File: src/rtl/branch_target_buffer.sv
// Direct-mapped branch target buffer with 2-bit saturating direction counters.
// IF looks up the fetch PC combinationally; EX trains the table one update per
// cycle. The table lives in flops rather than RAM because every entry must clear
// on reset and on inval_all, and lookup has zero latency.
// Optional feature: define BTB_STATS_EN to add lookup/hit/mispredict counters.
module branch_target_buffer #(
  parameter int ADDR_W  = 32,
  parameter int INDEX_W = 4
) (
  input  logic              clk,
  input  logic              rst_n,
  input  logic [ADDR_W-1:0] lookup_pc,
  output logic              pred_hit,
  output logic              pred_taken,
  output logic [ADDR_W-1:0] pred_target,
  output logic [1:0]        pred_counter,
  input  logic              upd_valid,
  input  logic [ADDR_W-1:0] upd_pc,
  input  logic              upd_taken,
  input  logic [ADDR_W-1:0] upd_target,
  input  logic              upd_mispredict,
  input  logic              inval_all
`ifdef BTB_STATS_EN
  ,
  output logic [15:0]       stat_lookups,
  output logic [15:0]       stat_hits,
  output logic [15:0]       stat_mispred
`endif
);

  localparam int ENTRIES = 1 << INDEX_W;
  localparam int TAG_W   = ADDR_W - INDEX_W - 2;

  // Flattened view of the per-entry state, used by the lookup mux.
  logic [ENTRIES-1:0] valid_vec;
  logic [TAG_W-1:0]   tag_arr    [ENTRIES];
  logic [ADDR_W-1:0]  target_arr [ENTRIES];
  logic [1:0]         cnt_arr    [ENTRIES];

  logic [INDEX_W-1:0] lk_index;
  logic [TAG_W-1:0]   lk_tag;
  logic [INDEX_W-1:0] upd_index;
  logic [TAG_W-1:0]   upd_tag;

  assign lk_index  = lookup_pc[INDEX_W+1:2];
  assign lk_tag    = lookup_pc[ADDR_W-1:INDEX_W+2];
  assign upd_index = upd_pc[INDEX_W+1:2];
  assign upd_tag   = upd_pc[ADDR_W-1:INDEX_W+2];

  // Byte-offset bits of both PCs are ignored by design.
  logic unused_offset_bits;
  assign unused_offset_bits = ^{lookup_pc[1:0], upd_pc[1:0]};

  genvar gi;
  generate
    for (gi = 0; gi < ENTRIES; gi++) begin : g_entry
      logic              valid_reg;
      logic [TAG_W-1:0]  tag_reg;
      logic [ADDR_W-1:0] target_reg;
      logic [1:0]        cnt_reg;
      logic              sel;
      logic              tag_match;

      // upd_valid gates everything so unknown upd_* fields cannot disturb state.
      assign sel       = upd_valid && (upd_index == INDEX_W'(gi));
      assign tag_match = valid_reg && (tag_reg == upd_tag);

      // Entry training: counters saturate, taken misses allocate, NT misses are ignored.
      always_ff @(posedge clk or negedge rst_n) begin
        if (!rst_n) begin
          valid_reg  <= 1'b0;
          tag_reg    <= '0;
          target_reg <= '0;
          cnt_reg    <= 2'b01;
        end else if (inval_all) begin
          // Invalidate wins over a coincident update; cnt/target are kept.
          valid_reg <= 1'b0;
        end else if (sel) begin
          if (tag_match) begin
            if (upd_taken) begin
              cnt_reg    <= (cnt_reg == 2'b11) ? 2'b11 : cnt_reg + 2'b01;
              target_reg <= upd_target;
            end else begin
              cnt_reg <= (cnt_reg == 2'b00) ? 2'b00 : cnt_reg - 2'b01;
            end
          end else if (upd_taken) begin
            valid_reg  <= 1'b1;
            tag_reg    <= upd_tag;
            target_reg <= upd_target;
            cnt_reg    <= 2'b10;
          end
        end
      end

      assign valid_vec[gi]  = valid_reg;
      assign tag_arr[gi]    = tag_reg;
      assign target_arr[gi] = target_reg;
      assign cnt_arr[gi]    = cnt_reg;
    end
  endgenerate

  // Zero-latency prediction from the stored table; no bypass from the update port.
  always_comb begin
    pred_hit     = valid_vec[lk_index] && (tag_arr[lk_index] == lk_tag);
    pred_taken   = pred_hit && cnt_arr[lk_index][1];
    pred_counter = pred_hit ? cnt_arr[lk_index] : 2'b01;
    pred_target  = pred_taken ? target_arr[lk_index] : lookup_pc + ADDR_W'(4);
  end

`ifdef BTB_STATS_EN
  // Saturating event counters, cleared only by reset.
  always_ff @(posedge clk or negedge rst_n) begin
    if (!rst_n) begin
      stat_lookups <= '0;
      stat_hits    <= '0;
      stat_mispred <= '0;
    end else begin
      if (stat_lookups != 16'hFFFF) begin
        stat_lookups <= stat_lookups + 16'd1;
      end
      if (pred_hit && (stat_hits != 16'hFFFF)) begin
        stat_hits <= stat_hits + 16'd1;
      end
      if (upd_valid && upd_mispredict && (stat_mispred != 16'hFFFF)) begin
        stat_mispred <= stat_mispred + 16'd1;
      end
    end
  end
`else
  // The mispredict flag only feeds the statistics.
  logic unused_mispredict;
  assign unused_mispredict = upd_mispredict;
`endif

endmodule
File: config.mk
export PLATFORM = ihp-sg13g2
export DESIGN_NAME = branch_target_buffer
export DESIGN_NICKNAME = d
export VERILOG_FILES = /design/src/rtl/branch_target_buffer.sv
export SDC_FILE = /design/constraint.sdc
export NUM_CORES = 2
export LEC_CHECK = 0
export BUFFER_PORTS_ARGS = -buffer_cell sg13g2_buf_1
export CORE_AREA = 20 20 456 416
export CTS_CLUSTER_DIAMETER = 200
export CTS_CLUSTER_SIZE = 5
export DETAILED_ROUTE_END_ITERATION = 8
export DIE_AREA = 0 0 476 436
export PLACE_DENSITY = 0.74
export SKIP_LAST_GASP = 1
export SYNTH_ARGS = -nofsm -noshare
export SYNTH_HDL_FRONTEND = slang
export SYNTH_SLANG_ARGS = --single-unit
File: constraint.sdc
create_clock -name clk -period 3.91 [get_ports clk]
set_clock_uncertainty 0.15 [all_clocks]
set_input_delay 0.782 -clock clk [delete_from_list [all_inputs] [get_ports clk]]
set_output_delay 0.782 -clock clk [all_outputs]
set_load 0.005 [all_outputs]
==> reports/results.ini <==
[run_status]
outcome=complete, but fails checks
violations=fanout limit

[drt]
dr.pass1.iters=5
drc=0
viasPerCell=7.385
via_count=33400
antenna_left=0
wl_um=215800
avgRoutedWirePerCell_um=47.72
drt_iter0_markers=2287

[clock_tree]
clockBufferDepth=4
insertion_delay_ns=0.42
clkSlewWorstSetupHoldPaths_ns=0.02
cts_hold_buf=0
htree_num_levels=5
cts_sinks=976
cts_buffers=245
cts_root_buf=buf_16
tritoncts=done

[finish]
synthToLayoutAreaGrowth_pct=16.39
register_area_um2=47810
largest_register_ffs=512
drive_gt1_frac=0.1077
fin_nets=4620
multi_input_comb_area_um2=41090
fill_cells=7353
finalInstanceArea_um2=108900

[timing]
drv_fanout=1
fin_crit_ns=3.890
fmax_mhz=257.1
slew_violations=0
setup_viol=0
min_period_over_period=0.9948
worstMarginPinSlew_ns=0.6231
hold_violations=0
relSlewSlack=0.7515
rsz0062_at_grt=yes

[logic_synthesis]
synth_ff_type=dfrbpq_1
synth_area_leaders=dfrbpq_1 (51%), mux2_1 (19%), mux4_1 (11%)
yosys_register_bits=976
yosysTopAreaCell=dfrbpq_1
syn_area_um2=93590
synth_top_area_frac=0.5109
netlist_instances=3764
yosysMostFrequentCell=mux2_1
yosysWarnings=1
syn-num-nets=3866
synth_cell_types=36
avgSynthCellArea_um2=24.86
synth_commonest_cells=mux2_1 (1000), dfrbpq_1 (976), mux4_1 (268)
seq_area_frac_synth=0.5109

[placed_design]
dpl-instance-area_um2=96720
portBuffers=134
dp_hpwl_um=166100
gp_congestion=0.5649

[floorplanning]
die-area_um2=207500
tap_cells=0
pin_count=138
num_rows=104
die_h_um=436
core_um2=171300
start_util=0.5462
fp.dieW_um=476

[global_routing]
grt_pass1_wl_um=307000
grt_overflow=0
grt_max_degree=17
grt_use_total=0.1316
grt_pass1_vias=35400
antenna_found_initial=4

[critical_path]
critPathMostFrequentCell=buf_8
critPathRequiredTime_ns=2.98
crit_chain=buf_4 > buf_8 > buf_8 > mux4_1 > nand2b_1 > nand3_1 > or4_1 > nand4_1 > nor4_2 > nand4_1 > nor4_2 > buf_8 > buf_8 > mux2_1 > buf_1
arrival_ns=2.96
path_delay_family=simple AND/OR/NAND/NOR gates
crit_path_end_kind=primary output
critical_path_class=primary input to primary output
cp_max_fo=7
critPathBufInv=6
cp_slowest_cell=nor4_2
critPathLaunchType=primary input
worst_path_largest_cell_delay_ns=0.19

[power]
ir_drop_mv=4.929
power_per_cell_area_nw_per_um2=291.2
leakagePower_nw=4880
total_power_mw=31.72

[flow_run]
maxCapViolations=0

[worst_hold_path]
hp-class=flip-flop to flip-flop

==> cell families after synthesis <==
| family | after synthesis | synth area share |
|---|---|---|
| simple gates | 461 | 0.04911 |
| flops | 976 | 0.5109 |
| compound gates | 131 | 0.01374 |
| mux | 1268 | 0.3030 |
| buf+inv | 461 | 0.05083 |
| xor+xnor | 467 | 0.07243 |
==> final cells by class <==
type,instances,share of cell area
diodes,1,0.00004997
clock buffers,250,0.1039
clock inverters,1,0.00004997
inverters,38,0.001999
multi-input cells,2327,0.3773
flip-flops and latches,976,0.4389
repair buffers,930,0.07779
==> placed cells by master (no fill, tap or decap), types with 5 or more instances in the layout <==
| cell | count |
|---|---|
| nor2_1 | 42 |
| buf_2 | 110 |
| nor4_1 | 49 |
| a21o_1 | 8 |
| nand2_1 | 65 |
| nand4_1 | 76 |
| nand2b_1 | 61 |
| mux2_2 | 8 |
| xor2_1 | 206 |
| nor2b_1 | 20 |
| a22oi_1 | 26 |
| and2_1 | 22 |
| a21oi_1 | 9 |
| mux2_1 | 992 |
| mux4_1 | 268 |
| xnor2_1 | 261 |
| nor2_2 | 5 |
| and4_1 | 16 |
| nor3_1 | 10 |
| buf_16 | 270 |
| inv_1 | 35 |
| nor4_2 | 19 |
| o21ai_1 | 84 |
| dfrbpq_1 | 976 |
| or3_1 | 5 |
| buf_4 | 30 |
| buf_1 | 738 |
| buf_8 | 32 |
| nand3_1 | 49 |
==> where the power goes <==
group	total [mW]	internal [mW]	switching, mW
clock	13.0	9.25	3.74
combinational	2.93	1.63	1.30
sequential	15.8	15.2	0.633
total	31.7	26.0	5.67
==> through the flow <==
step | setup slack (ns) | hold slack [ns] | setup TNS, ns | utilization | instances
floorplan | 0.5907 | 0.1260 | 0 | - | 3764
global placement | -0.1342 | 0.1547 | -3.471 | 0.5644 | 4240
detailed placement | -0.2804 | 0.1593 | -8.817 | 0.5645 | 4242
CTS | -0.03385 | 0.1655 | -0.4279 | 0.6336 | 4509
global route | -0.09154 | 0.1698 | -2.022 | 0.6357 | 4522
finish | 0.02040 | 0.1628 | 0 | 0.6357 | 4523
==> path summary, 6_finish.rpt <==
| path | start | endpoint | slack [ns] | depth (start not counted) |
|---|---|---|---|---|
| min reg2reg | g_entry[14].target_reg[8]$_DFFE_PN0P_ | g_entry[14].target_reg[8]$_DFFE_PN0P_ | 0.16 | 1 |
| max reg2reg | g_entry[10].tag_reg[9]$_DFFE_PN0P_ | g_entry[10].tag_reg[10]$_DFFE_PN0P_ | 1.40 | 7 |
| min | g_entry[14].target_reg[8]$_DFFE_PN0P_ | g_entry[14].target_reg[8]$_DFFE_PN0P_ | 0.16 | 1 |
| max | lookup_pc[3] | pred_target[12] | 0.02 | 15 |
| max in group asynchronous | rst_n | g_entry[6].tag_reg[19]$_DFFE_PN0P_ | 1.92 | 6 |
| min in group asynchronous | rst_n | g_entry[10].target_reg[13]$_DFFE_PN0P_ | 0.92 | 2 |
==> per-layer routing <==
| layer | vias up | routed length, um | GRT usage |
|---|---|---|---|
| Metal2 | 16320 | 104000 | 0.3005 |
| Metal3 | 889 | 104100 | 0.2293 |
| Metal4 | 20 | 7567 | 0.002875 |
| Metal5 | - | 213 | 0 |
| Metal1 | 16180 | - | - |
==> what timing repair did <==
item | 4_1_cts | 5_1_grt
pin swaps | 17 | 21
hold endpoints to repair | 0 | 0
endpoints found under the setup margin | 36 | 36
gates resized for setup | 38 | 48
gates cloned | 0 | 0
setup buffers | 16 | 17
No activity file was read; power rests on OpenSTA's default activity.
